$ cat src/rtl/fifo_pkg.sv
`default_nettype none
// ============================================================================
//  Module      : fifo_pkg
//  Description : Shared sizing helpers and the handshake response record
//                for the programmable synchronous FIFO.
//  Revision    : 1.0  initial release
// ============================================================================
package fifo_pkg;

   // Width needed to hold an occupancy of 0..depth inclusive.
   function automatic int calc_cnt_w(input int depth);
      return $clog2(depth + 1);
   endfunction

   // Width of a pointer that runs 0..depth-1; never narrower than one bit.
   function automatic int calc_ptr_w(input int depth);
      return (depth > 1) ? $clog2(depth) : 1;
   endfunction

   // Per-request handshake response, valid the cycle after the request edge.
   typedef struct packed {
      logic wr_ack;
      logic overflow;
      logic underflow;
   } fifo_resp_t;

endpackage : fifo_pkg
`default_nettype wire

$ cat src/rtl/fifo_wrap_ptr.sv
`default_nettype none
// ============================================================================
//  Module      : fifo_wrap_ptr
//  Description : Enable-driven pointer counter 0..DEPTH-1 with synchronous
//                clear. Wraps by explicit compare so DEPTH need not be a
//                power of two.
//  Revision    : 1.0  initial release
// ============================================================================
module fifo_wrap_ptr
   import fifo_pkg::*;
#(
   parameter int   DEPTH = 8,
   localparam int  PTR_W = calc_ptr_w(DEPTH)
) (
   input  logic             clk,
   input  logic             rst_n,
   input  logic             clr,
   input  logic             en,
   output logic [PTR_W-1:0] ptr
);

   localparam logic [PTR_W-1:0] c_LAST = PTR_W'(DEPTH - 1);
   localparam logic [PTR_W-1:0] c_ONE  = PTR_W'(1);

   logic [PTR_W-1:0] r_ptr;

   // Advance on enable, returning to 0 after the last valid index.
   always_ff @(posedge clk or negedge rst_n) begin
      if (!rst_n) begin
         r_ptr <= '0;
      end else if (clr) begin
         r_ptr <= '0;
      end else if (en) begin
         r_ptr <= (r_ptr == c_LAST) ? '0 : (r_ptr + c_ONE);
      end
   end

   assign ptr = r_ptr;

endmodule : fifo_wrap_ptr
`default_nettype wire

$ cat src/rtl/fifo_prog_sync.sv
`default_nettype none
// ============================================================================
//  Module      : fifo_prog_sync
//  Description : Single-clock FIFO of arbitrary depth with programmable
//                almost-full/almost-empty thresholds, occupancy count,
//                registered handshake responses and synchronous flush.
//  Revision    : 1.0  initial release
// ============================================================================
module fifo_prog_sync
   import fifo_pkg::*;
#(
   parameter int   FIFO_WIDTH = 16,
   parameter int   FIFO_DEPTH = 8,
   localparam int  CNT_W      = calc_cnt_w(FIFO_DEPTH)
) (
   input  logic                  clk,
   input  logic                  rst_n,
   input  logic                  flush,
   input  logic [FIFO_WIDTH-1:0] data_in,
   input  logic                  wr_en,
   input  logic                  rd_en,
   input  logic [CNT_W-1:0]      afull_thresh,
   input  logic [CNT_W-1:0]      aempty_thresh,
   output logic [FIFO_WIDTH-1:0] data_out,
   output logic                  wr_ack,
   output logic                  overflow,
   output logic                  underflow,
   output logic                  full,
   output logic                  empty,
   output logic                  almostfull,
   output logic                  almostempty,
   output logic [CNT_W-1:0]      count
);

   localparam int               c_PTR_W = calc_ptr_w(FIFO_DEPTH);
   localparam logic [CNT_W-1:0] c_DEPTH = CNT_W'(FIFO_DEPTH);
   localparam logic [CNT_W-1:0] c_ONE   = CNT_W'(1);

   logic [FIFO_WIDTH-1:0] r_mem [FIFO_DEPTH];
   logic [FIFO_WIDTH-1:0] r_data_out;
   logic [CNT_W-1:0]      r_count;
   fifo_resp_t            r_resp;
   logic [c_PTR_W-1:0]    w_wr_ptr;
   logic [c_PTR_W-1:0]    w_rd_ptr;
   logic                  w_wr_go;
   logic                  w_rd_go;

   // Acceptance is judged on the pre-edge count; flush suppresses both sides.
   assign w_wr_go = wr_en && !flush && (r_count != c_DEPTH);
   assign w_rd_go = rd_en && !flush && (r_count != '0);

   fifo_wrap_ptr #(.DEPTH(FIFO_DEPTH)) u_wr_ptr (
      .clk   (clk),
      .rst_n (rst_n),
      .clr   (flush),
      .en    (w_wr_go),
      .ptr   (w_wr_ptr)
   );

   fifo_wrap_ptr #(.DEPTH(FIFO_DEPTH)) u_rd_ptr (
      .clk   (clk),
      .rst_n (rst_n),
      .clr   (flush),
      .en    (w_rd_go),
      .ptr   (w_rd_ptr)
   );

   // Storage is never cleared; only accepted writes touch it.
   always_ff @(posedge clk) begin
      if (w_wr_go) begin
         r_mem[w_wr_ptr] <= data_in;
      end
   end

   // Read data register holds its value unless a read is accepted.
   always_ff @(posedge clk or negedge rst_n) begin
      if (!rst_n) begin
         r_data_out <= '0;
      end else if (w_rd_go) begin
         r_data_out <= r_mem[w_rd_ptr];
      end
   end

   // Occupancy: a concurrent accepted read and write cancel out.
   always_ff @(posedge clk or negedge rst_n) begin
      if (!rst_n) begin
         r_count <= '0;
      end else if (flush) begin
         r_count <= '0;
      end else begin
         case ({w_wr_go, w_rd_go})
            2'b10:   r_count <= r_count + c_ONE;
            2'b01:   r_count <= r_count - c_ONE;
            default: r_count <= r_count;
         endcase
      end
   end

   // One-cycle handshake responses; a write dropped by flush is not an overflow.
   always_ff @(posedge clk or negedge rst_n) begin
      if (!rst_n) begin
         r_resp <= '0;
      end else if (flush) begin
         r_resp <= '0;
      end else begin
         r_resp.wr_ack    <= w_wr_go;
         r_resp.overflow  <= wr_en && !w_wr_go;
         r_resp.underflow <= rd_en && !w_rd_go;
      end
   end

   assign data_out    = r_data_out;
   assign wr_ack      = r_resp.wr_ack;
   assign overflow    = r_resp.overflow;
   assign underflow   = r_resp.underflow;
   assign count       = r_count;
   assign full        = (r_count == c_DEPTH);
   assign empty       = (r_count == '0);
   assign almostfull  = (r_count >= afull_thresh);
   assign almostempty = (r_count <= aempty_thresh);

endmodule : fifo_prog_sync
`default_nettype wire

$ cat config.mk
export PLATFORM = asap7
export DESIGN_NAME = fifo_prog_sync
export DESIGN_NICKNAME = d
export VERILOG_FILES = /design/src/rtl/fifo_pkg.sv /design/src/rtl/fifo_wrap_ptr.sv /design/src/rtl/fifo_prog_sync.sv
export SDC_FILE = /design/constraint.sdc
export NUM_CORES = 1
export LEC_CHECK = 0
export ABC_AREA = 1
export BUFFER_PORTS_ARGS = -buffer_cell BUFx2_ASAP7_75t_R
export CAP_MARGIN = 20
export CORE_MARGIN = 1
export CORE_UTILIZATION = 60
export CORNER = TC
export DETAILED_ROUTE_END_ITERATION = 8
export HOLD_SLACK_MARGIN = 10.0
export PLACE_DENSITY = 0.81
export SYNTH_ARGS = -nofsm -noshare
export SYNTH_HDL_FRONTEND = slang
export SYNTH_SLANG_ARGS = --single-unit
$ cat constraint.sdc
# times in ps, capacitances in fF
create_clock -name clk -period 661 [get_ports clk]
set_input_delay 99.15 -clock clk [delete_from_list [all_inputs] [get_ports clk]]
set_output_delay 99.15 -clock clk [all_outputs]
set_load 0.5 [all_outputs]
# Yosys cells after proc, flatten, opt, wreduce, memory -nomap -nowiden
# Memories as Yosys holds them, arrays and structs flattened. A register that Yosys moved wholly into a read port is not among the register bits.
# Index checks and enable logic that the tools add are counted.
# totals
out_inout_bits	27
ramBits	128
ff_bits	13
input_bits	29
word_cells	45
memories	1
# mem_list
name	words	width	read_ports	rd_ports_with_merged_regs	write_ports	line	rtl
r_mem	8	16	1	1	1	fifo_prog_sync.sv:39	logic [FIFO_WIDTH-1:0] r_mem [FIFO_DEPTH];
# op_classes
n_eq_ne	6
n_addsub	4
n_mux	11
magnitude_cmp	2
n_reduce_logical	15
# ops
cell	n
$mux W3	7
$pmux W4 S2	1
$add A3 B1 Y3 const B	2
$eq A3 B3 Y1 const B	2
$logic_and A1 B1 Y1	6
$add A4 B1 Y4 const B	1
$eq A4 B4 Y1 const B	1
$ge A4 B4 Y1	1
$le A4 B4 Y1	1
$logic_not A1 Y1	4
$logic_not A4 Y1	1
$mux W4	1
$ne A4 B4 Y1 const B	1
$reduce_bool A2 Y1	2
$reduce_bool A4 Y1	1
$sub A4 B1 Y4 const B	1
$reduce_bool A3 Y1	1
$eq A2 B1 Y1 const B	1
$eq A2 B2 Y1 const B	1
$mux W1	2

# Depth between registers and ports, before layout
# Gate-level depths: netlist of the first run.
# depth
depth_word	6
mapped_depth	10
ltp_nobuf	10

# By module
# Synthesis of the first run repeated with hierarchy kept, for this count alone.
# hier_totals
hier_cells	824
area_unflattened_um2	120.577
# modules_own_cells
mod	cells_each	seq_area_each_um2	instances	area_per_inst_um2
fifo_prog_sync	788	46.044	1	115.036
fifo_wrap_ptr	18	1.137	2	2.770

# Worst setup path after synthesis of the first run
# No wires, ideal clock.
# synth_path
kind	input port to flip-flop
start	input port flush
end	register r_count[2] (netlist: count[2])
cell_stages	10
required_ps	632.5
arrival_time_ps	318.7
setup_ps	28.5
slack_ps	313.7
cell_sequence	BUFx4f -> NOR2x1 -> OAI21x1 -> INVx1 -> NAND2x1 -> INVx1 -> FAx1 -> XOR2x2 -> XOR2x2 -> OAI22x1
# synth_via
elab_chain_cells	6
word_cells_on_any_way	10
cone_classes	eq/ne: 2; mux: 2; reduce/logical: 6
# synth_rtl
element	line	rtl
from (decl)	fifo_prog_sync.sv:18	input logic flush,
$logic_not A1 Y1	fifo_prog_sync.sv:49, fifo_prog_sync.sv:50	
$logic_and A1 B1 Y1 (on tied branches) (2 in a row)	fifo_prog_sync.sv:50, fifo_prog_sync.sv:49	
$eq A2 B1 Y1 / $eq A2 B2 Y1 (equally long branches)	fifo_prog_sync.sv:91	case ({w_wr_go, w_rd_go})
$pmux W4 S2	fifo_prog_sync.sv:91	
$mux W4	fifo_prog_sync.sv:88	end else if (flush) begin
to (signal assigned)	fifo_prog_sync.sv:92	2'b10: r_count <= r_count + c_ONE;
to (signal assigned)	fifo_prog_sync.sv:93	2'b01: r_count <= r_count - c_ONE;
to (signal assigned)	fifo_prog_sync.sv:94	default: r_count <= r_count;
to (decl)	fifo_prog_sync.sv:41	logic [CNT_W-1:0] r_count;
# Several ways; a longest one is shown, not always the timed one.
# A chain may end at the register's enable or synchronous reset.

# Worst setup path after layout of the first run
# layout_path
start	register r_count[2] (netlist: count[2])
end	register r_count[2] (netlist: count[2])
# layout_via
elab_chain_cells	5
word_cells_on_any_way	11
cone_classes	add/sub: 2; eq/ne: 3; mux: 2; reduce/logical: 4
# layout_rtl
element	line
$ne A4 B4 Y1 / $reduce_bool A4 Y1 (equally long branches)	fifo_prog_sync.sv:49, fifo_prog_sync.sv:50
$logic_and A1 B1 Y1 (on tied branches)	fifo_prog_sync.sv:49, fifo_prog_sync.sv:50
$eq A2 B1 Y1 / $eq A2 B2 Y1 (equally long branches)	fifo_prog_sync.sv:91
$pmux W4 S2	fifo_prog_sync.sv:91
$mux W4	fifo_prog_sync.sv:88
# Several ways; a longest one is shown, not always the timed one.

==> results of run 1 <==
layer usage:
| layer | vias up | track usage (%) |
|---|---|---|
| M7 | - | 0 |
| M6 | 0 | 0 |
| M5 | 0 | 2.896 |
| M4 | 37 | 2.222 |
| M3 | 410 | 21.07 |
| M2 | 3872 | 23.58 |
| M1 | 2705 | - |
sequential cells by signal, indices dropped and copies added, names as in the netlist:
name	cells
r_mem	128
data_out	16
count	4
u_rd_ptr.ptr	3
u_wr_ptr.ptr	3
overflow	1
underflow	1
wr_ack	1
final cells by class:
| type | count | area, sq um | area share [%] |
|---|---|---|---|
| Clock buffer | 26 | 4.461 | 3.814 |
| Clock inverter | 5 | 0.3645 | 0.3116 |
| Inverter | 36 | 1.677 | 1.433 |
| Multi-Input combinational cell | 534 | 53.10 | 45.39 |
| Sequential cell | 157 | 48.32 | 41.30 |
| Tap cell | 100 | 2.916 | 2.493 |
| Tie cell | 29 | 1.268 | 1.084 |
| Timing Repair Buffer | 65 | 4.884 | 4.175 |
report_power, final:
part	internal, mW	switching (mW)
clock	0.136	0.102
combinational	0.162	0.188
sequential	0.420	0.0611
stage by stage:
step / power [mW] / setup WS, ps / util [%]
2_1_floorplan: 0.7916 / 313.7 / -
3_3_place_gp: 0.8335 / 203.8 / 61.30
3_5_place_dp: 0.8417 / 195.6 / 61.30
4_1_cts: 1.074 / 194.2 / 63.94
5_1_grt: 1.104 / 177.1 / 63.94
6_report: 1.070 / 193.6 / 63.94
worst max path at each step:
stage / endpoint / slack [ps] / startpoint / depth (start not counted)
finish: count[2] / 194 / count[2] / 9
global route: count[2] / 177 / count[2] / 9
CTS: count[2] / 194 / count[2] / 9
detailed placement: count[2] / 196 / count[2] / 9
global placement: count[2] / 204 / count[2] / 9
floorplan: count[2] / 314 / flush / 10
layout by cell type (no fill, tap or decap), types with 11 or more instances in the layout:
cell type | Yosys | routed
OAI21x1_ASAP7_75t_R | 166 | 166
NAND2x1_ASAP7_75t_R | 164 | 164
AO21x1_ASAP7_75t_R | 134 | 134
DFFHQNx1_ASAP7_75t_R | 128 | 128
BUFx2_ASAP7_75t_R | 32 | 58
INVx1_ASAP7_75t_R | 34 | 33
DFFASRHQNx1_ASAP7_75t_R | 29 | 29
TIEHIx1_ASAP7_75t_R | 1 | 29
AND3x1_ASAP7_75t_R | 25 | 25
BUFx10_ASAP7_75t_R | 0 | 18
NOR2x1_ASAP7_75t_R | 11 | 11
synthesized netlist by cell type, drive strengths merged:
cell / count / share of area [%]
AO21: 134 / 11
DFFASRHQN: 29 / 9.9
DFFHQN: 128 / 34
OAI22: 5 / 0.66
FA: 1 / 0.18
BUF: 79 / 6.9
OR3: 2 / 0.16
OA22: 2 / 0.26
OA21: 2 / 0.18
OA211: 1 / 0.11
XOR2: 2 / 0.29
NAND2: 169 / 14
AND3: 25 / 2.0
AO22: 1 / 0.12
NOR3: 1 / 0.14
OAI21: 166 / 17
TIEHI: 1 / 0.039
INV: 36 / 1.5
AOI221: 1 / 0.18
NOR2: 14 / 1.3
AND2: 4 / 0.32
AOI21: 4 / 0.42
cell families (layout without fill, tap and decap cells):
logic type / Yosys count / in the layout
xor gates and xnor gates: 2 / 2
and+or+nand+nor: 215 / 215
other: 1 / 29
adders and majority gates: 1 / 1
AOI/OAI and AO/OA: 316 / 316
buffers and inverters: 115 / 132
DFF: 157 / 157
==> flow_summary.json, run 1 <==
{
  "outcome": "complete, no violations",
  "fillCellCount": 966,
  "critPathKind": "reg2reg",
  "crit_required_ps": 723,
  "synth_adder_area_share_pct": 0.1842,
  "worst_tran_pin_value_ps": 259.6,
  "synth_cells": 807,
  "die_area_sq_um": 243.0,
  "ff2ff_setup_slack_ps": 194,
  "final_cells": 952,
  "drc": 0,
  "postCtsSetupBuffers": 0,
  "post_cts_resized": 0,
  "cts-buffers-inserted": 17,
  "cts_sinks": 157,
  "area_growth_pct": 5.593,
  "tritoncts": "built",
  "power_density_nw_per_um2": 9146,
  "worst_setup_hold_path_clk_slew_ps": 16,
  "yosysUniqueCellTypes": 30,
  "grt_start_max_net_pins": 67,
  "nets": 870,
  "ant_nets": 0,
  "setup_viol": 0,
  "antenna_cells_inserted": 0,
  "fin_setup_tns_ps": 0,
  "r2r_worst_path_depth": 9,
  "worst_r2r_startpoint": "count[2]",
  "critical_path.top_delay_family": "compound AO/OA/AOI/OAI gates",
  "cts-root-to-sink-buffers": 2,
  "synth-seq-area-share_pct": 43.61,
  "min_period_ps": 467.4,
  "worst_path_arrival_ps": 529,
  "finalHoldViolations": 0,
  "critical_path.endpoint_type": "flop",
  "startpoint_type": "flop",
  "clock_tree.root_cell": "BUFx4_ASAP7_75t_R",
  "fin_worst_skew_ps": 5.735,
  "maxCapViolCount": 0,
  "drive_gt1_share_pct": 13.85,
  "drt_total_wl_mm": 1.967,
  "core_sq_um": 183.0,
  "initialDrtViolationCount": 115,
  "crit-reg2reg-capture": "count[2]",
  "yosys.area_share.simple_pct": 17.46,
  "viasPerCell": 7.378,
  "m2_length_microns": 714,
  "gp_congestion": 0.5682,
  "floorplan.io_pins": 56,
  "pre_repair_dr_iteration_count": 3,
  "die_x_microns": 15.59,
  "floorplan.rows": 50,
  "max_freq_ghz": 2.140,
  "holdCritPathClass": "in2async",
  "first_global_vias": 6497,
  "gr-usage-all-layers_pct": 10.21,
  "count_of_pins_over_their_slew_limit": 0,
  "timing.critical_path.fanout_max": 22,
  "rsz0062_at_grt": "false",
  "dominant_combinational_cell_family_by_area_after_synthesis": "compound AO/OA/AOI/OAI gates",
  "routed-via-count": 7024,
  "wire_per_inst_microns": 2.066,
  "synth-compound-area-share_pct": 29.99,
  "hold_bufs_at_cts": 0,
  "topRoutingLayerUsed": "M5",
  "syn_area_sq_um": 110.8,
  "ir_drop_mv": 2.446,
  "postPlaceCellArea_sq_um": 112.2,
  "fp.dieH_microns": 15.59,
  "synth_xor_area_share_pct": 0.2895,
  "m4_length_microns": 210,
  "synth.avg_cell_area_sq_um": 0.1373,
  "number_of_port_buffers": 55,
  "synth_warn": 1,
  "critPathBufInv": 2,
  "finalCritPeriodShare_pct": 70.71,
  "cpPeakStageDelay_ps": 113,
  "global_route_wire_length_before_repair_mm": 3.203,
  "post-dp-hpwl_mm": 1.324,
  "clk_latency_worst_skew_pair_ps": 84,
  "grt_overflow": 0,
  "post-place-cells": 921,
  "worst_slew_margin_rel_pct": 18.88,
  "critical_path.slowest_cell": "OAI21x1_ASAP7_75t_R",
  "cts_htree_levels": 4,
  "p_leak_nw": 99.77,
  "finalHoldWorstSlack_ps": 35.46,
  "critical_path_cell_by_cell": "NAND2x1 -> OAI21x1 -> INVx1 -> NAND2x1 -> INVx1 -> FAx1 -> XOR2x2 -> XOR2x2 -> OAI22x1",
  "ys_ff_latch": 157,
  "start_util_pct": 60.55,
  "route.m3.wl_microns": 993,
  "finalInstanceArea_sq_um": 117.0
}
Note: power is estimated with default switching activity, not from simulation.
==> inputs of run 2 (changes only) <==
- CORE_UTILIZATION: 60 -> 55
- PLACE_DENSITY: 0.81 -> 0.78
- clock period: 661 -> 420 ps (I/O delays scaled with it)
==> run 2 against run 1 <==
Count of clock-buffer cells in the layout grew 3. Clock skew grew 0.15 ps. Via count shrank 0.13%. Combinational power grew 60%. Fmax grew 28%. Utilization shrank 4.1 points. Power grew 62%. Sequential share of layout area shrank 0.63 points. Worst setup slack lost 140 ps. Non-clock buffer count grew 9. Register-to-register slack lost 140 ps. Final area grew 1.6%. Critical endpoint is now r_mem[7][8]. Largest power group unchanged.
==> flow_summary.json, run 2 (synthesis results as in run 1) <==
{
  "gr-usage-all-layers_pct": 9.526,
  "worst_tran_pin_value_ps": 190.0,
  "wire_per_inst_microns": 2.067,
  "number_of_port_buffers": 55,
  "maxCapViolCount": 0,
  "tritoncts": "built",
  "postCtsSetupBuffers": 0,
  "fin_setup_tns_ps": 0,
  "worst_path_arrival_ps": 440,
  "routed-via-count": 7015,
  "power_density_nw_per_um2": 14580,
  "setup_viol": 0,
  "regMostFlops": "r_mem",
  "die_area_sq_um": 262.2,
  "hold_bufs_at_cts": 1,
  "ir_drop_mv": 4.272,
  "rsz0062_at_grt": "false",
  "ant_nets": 0,
  "power_after_layout_mw": 1.732,
  "fin_worst_skew_ps": 5.885,
  "cts-buffers-inserted": 17,
  "area_growth_pct": 7.238,
  "die_x_microns": 16.19,
  "post_cts_resized": 0,
  "max_freq_ghz": 2.741,
  "fp.dieH_microns": 16.19,
  "ff2ff_setup_slack_ps": 55,
  "antenna_cells_inserted": 0,
  "clock_tree.root_cell": "BUFx4_ASAP7_75t_R",
  "nets": 879,
  "grt_start_max_net_pins": 67,
  "multiInputGateArea_sq_um": 53.10,
  "cts_htree_levels": 4,
  "worst_setup_hold_path_clk_slew_ps": 16,
  "startpoint_type": "flop",
  "largest_register_ffs": 128,
  "first_global_vias": 6509,
  "crit_required_ps": 496,
  "register_area_sq_um": 48.32,
  "cpPeakStageDelay_ps": 99,
  "count_of_pins_over_their_slew_limit": 0,
  "timing.critical_path.fanout_max": 15,
  "post-dp-hpwl_mm": 1.414,
  "viasPerCell": 7.269,
  "drc": 0,
  "drt_total_wl_mm": 1.995,
  "finalHoldViolations": 0,
  "clk_latency_worst_skew_pair_ps": 84,
  "holdCritPathClass": "in2async",
  "pre_repair_dr_iteration_count": 4,
  "drive_gt1_share_pct": 14.75,
  "outcome": "complete, no violations",
  "min_period_ps": 364.8,
  "critPathKind": "reg2reg",
  "layout.cells.most_common_list": "166 x OAI21x1_ASAP7_75t_R, 164 x NAND2x1_ASAP7_75t_R, 134 x AO21x1_ASAP7_75t_R",
  "global_route_wire_length_before_repair_mm": 3.217,
  "start_util_pct": 55.78,
  "p_leak_nw": 103.4,
  "critical_path.slowest_cell": "DFFASRHQNx1_ASAP7_75t_R",
  "critical_path.endpoint_type": "flop",
  "floorplan.io_pins": 56,
  "worst_slew_margin_rel_pct": 40.62,
  "layout.cells.most_common": "OAI21x1_ASAP7_75t_R",
  "initialDrtViolationCount": 128,
  "cts_sinks": 157,
  "cts-root-to-sink-buffers": 2,
  "grt_overflow": 0,
  "core_sq_um": 198.6,
  "floorplan.rows": 52,
  "gp_congestion": 0.5719,
  "critical_path_cell_by_cell": "INVx6 -> NAND2x2 -> OAI21x1 -> NOR2x2 -> NAND2x2 -> NOR2x2 -> BUFx3 -> NAND2x1 -> OAI21x1",
  "fillCellCount": 1025,
  "finalCritPeriodShare_pct": 86.86,
  "finalHoldWorstSlack_ps": 14.57,
  "final_core_utilization_pct": 59.81
}
[run 2: final cells by class]
class | count | area share (%)
Inverter | 36 | 1.411
Clock inverter | 2 | 0.1227
Tap cell | 104 | 2.552
Multi-Input combinational cell | 534 | 44.69
Sequential cell | 157 | 40.67
Timing Repair Buffer | 74 | 5.056
Tie cell | 29 | 1.068
Clock buffer | 29 | 4.430
[run 2: power breakdown]
part	internal (mW)	switching (mW)	total (mW)
sequential	0.661	0.0977	0.758
combinational	0.258	0.302	0.560
clock	0.252	0.162	0.414
total	1.17	0.562	1.73
[run 2: final timing paths]
path,end,cells past startpoint,startpoint
setup / recovery,r_mem[7][8],9,count[3]
hold / removal,data_out[9],2,rst_n
setup reg to reg,r_mem[7][8],9,count[3]
hold reg to reg,r_mem[5][14],1,r_mem[5][14]
max in group asynchronous,u_wr_ptr.ptr[2],2,rst_n
min in group clk,wr_ack,3,wr_en
[run 2: through the flow]
step / worst slack (ps) / cell area, sq um / std cells
final: 55.19 / 118.8 / 965
after global routing: 42.77 / 118.8 / 965
after CTS: 57.87 / 118.8 / 965
after detailed placement: 64.44 / 113.3 / 933
after global placement: 76.26 / 113.3 / 933
after floorplan: 105.4 / 112.0 / 835
[run 2: critical path: cells and delay by family, from the launching register on]
family                 cells  cell delay (ps)
and+or+nand+nor            5              125
DFF                        1               99
buffers and inverters      2               72
AOI/OAI and AO/OA          2               48
[run 2: layer usage]
layer  global-route usage [%]  wire, microns  vias up
M1                          -              -     2723
M2                      22.25            772     3882
M3                      19.49           1013      373
M4                      2.630            176       37
M5                      2.017             33        0
M6                          0              0        0
M7                          0              0        -
==> inputs of run 3 (changes only) <==
- CORE_UTILIZATION: 55 -> 60
- PLACE_DENSITY: 0.78 -> 0.8
- clock period: 420 -> 450 ps (I/O delays scaled with it)
==> run 3 against run 2 <==
Fmax decreased by 2.3%. Via count decreased by 0.44%. Non-clock buffer count decreased by 2. Power decreased by 9.2%. Routed wire length increased by 0.50%. Combinational power decreased by 7.3%. Die area decreased by 7.3%. Critical endpoint is now r_mem[3][11]. Worst hold slack improved by 4.2 ps. Clock skew increased by 1.6 ps.
==> flow_summary.json, run 3 (synthesis results as in run 1) <==
{
  "drive_gt1_share_pct": 14.55,
  "tritoncts": "built",
  "gr-usage-all-layers_pct": 10.41,
  "clock_tree.root_cell": "BUFx4_ASAP7_75t_R",
  "grt_start_max_net_pins": 67,
  "setup_viol": 0,
  "grt_overflow": 0,
  "route.m3.wl_mm": 1.000,
  "p_leak_nw": 101.3,
  "cts_htree_levels": 4,
  "cts_sinks": 157,
  "first_global_vias": 6523,
  "area_growth_pct": 6.225,
  "layout.cells.most_common_list": "166 x OAI21x1_ASAP7_75t_R, 164 x NAND2x1_ASAP7_75t_R, 134 x AO21x1_ASAP7_75t_R",
  "die_area_sq_um": 243.0,
  "cts-root-to-sink-buffers": 2,
  "antenna_cells_inserted": 0,
  "post-dp-hpwl_mm": 1.402,
  "worst_slew_margin_rel_pct": 41.79,
  "worst_tran_pin_value_ps": 186.3,
  "finalHoldViolations": 0,
  "maxCapViolCount": 0,
  "floorplan.io_pins": 56,
  "critPathKind": "reg2reg",
  "core_sq_um": 183.0,
  "topRoutingLayerUsed": "M5",
  "finalHoldWorstSlack_ps": 18.76,
  "nets": 877,
  "r2r_worst_path_depth": 8,
  "gp_congestion": 0.5508,
  "count_of_pins_over_their_slew_limit": 0,
  "clk_latency_worst_skew_pair_ps": 86,
  "start_util_pct": 60.55,
  "worst_path_arrival_ps": 446,
  "timing.critical_path.fanout_max": 32,
  "global_route_wire_length_before_repair_mm": 3.210,
  "wire_per_inst_microns": 2.091,
  "ant_nets": 0,
  "viasPerCell": 7.283,
  "outcome": "complete, no violations",
  "critical_path.endpoint_type": "flop",
  "critical_path.slowest_cell": "DFFASRHQNx1_ASAP7_75t_R",
  "rsz0062_at_grt": "false",
  "critPathBufInv": 1,
  "startpoint_type": "flop",
  "critical_path.top_delay_family": "simple AND/OR/NAND/NOR gates",
  "number_of_port_buffers": 55,
  "m2_length_microns": 734,
  "pre_repair_dr_iteration_count": 4,
  "layout.cells.most_common": "OAI21x1_ASAP7_75t_R",
  "cp.depth": 8,
  "m4_length_microns": 230,
  "min_period_ps": 373.2,
  "fin_worst_skew_ps": 7.494,
  "crit_required_ps": 522,
  "ir_drop_mv": 3.835,
  "die_x_microns": 15.59,
  "drc": 0,
  "floorplan.rows": 50,
  "worst_setup_hold_path_clk_slew_ps": 16,
  "initialDrtViolationCount": 145,
  "holdCritPathClass": "in2async",
  "finalCritPeriodShare_pct": 82.94,
  "regMostFlops": "r_mem",
  "cpPeakStageDelay_ps": 99,
  "largest_register_ffs": 128,
  "drt_total_wl_mm": 2.005,
  "critical_path_cell_by_cell": "INVx6 -> NAND2x2 -> OAI21x1 -> NOR2x2 -> NAND2x2 -> NOR2x2 -> NAND2x1 -> OAI21x1",
  "power_density_nw_per_um2": 13370,
  "fin_setup_tns_ps": 0,
  "fp.dieH_microns": 15.59,
  "cts-buffers-inserted": 17,
  "routed-via-count": 6984,
  "max_freq_ghz": 2.679
}
[run 3: cell count changes in the layout (fill, tap and decap cells not counted), sizes merged]
| cell | before | now |
|---|---|---|
| BUF | 103 | 98 |
| INV | 38 | 41 |
[run 3: path summary, 6_finish.rpt]
kind / from / to / slack [ps]
max: count[3] / r_mem[3][11] / 77
min: rst_n / data_out[14] / 19
max reg2reg: count[3] / r_mem[3][11] / 77
min reg2reg: r_mem[5][14] / r_mem[5][14] / 51
max in group asynchronous: rst_n / data_out[7] / 391
min in group clk: data_in[15] / r_mem[7][15] / 22
[run 3: per-layer routing]
metal | vias to the layer above | global-route usage (%)
M1 | 2719 | -
M6 | 0 | 0
M7 | - | 0
M5 | 0 | 2.544
M4 | 34 | 2.946
M3 | 379 | 21.36
M2 | 3852 | 23.92
[run 3: area by class of cell]
| type | instances | area (sq um) |
|---|---|---|
| sequential | 157 | 48.32 |
| tap | 100 | 2.916 |
| timing repair buffer | 72 | 5.657 |
| inverter | 36 | 1.677 |
| tie | 29 | 1.268 |
| fill | 962 | 65.29 |
| clock buffer | 26 | 4.389 |
| clock inverter | 5 | 0.3645 |
| multi-input combinational | 534 | 53.10 |
[run 3: timing repair]
item                                   4_1_cts  5_1_grt
gates resized for setup                      0        0
endpoints found under the hold margin       29        0
hold buffers                                 1        0
setup buffers                                0        0
[run 3: power breakdown]
part	switching (mW)	total [mW]	internal, mW
Clock	0.151	0.348	0.197
Sequential	0.0897	0.706	0.616
Combinational	0.279	0.519	0.240
Total	0.520	1.57	1.05
[run 3: stage by stage]
step	instances	power (mW)	util, %	area, sq um	setup slack [ps]
after floorplan	835	1.163	-	112.0	134.4
after global placement	927	1.230	61.68	112.9	99.34
after detailed placement	927	1.241	61.68	112.9	90.05
after CTS	959	1.579	64.32	117.7	81.67
after global routing	959	1.623	64.32	117.7	63.62
final	959	1.573	64.32	117.7	76.75
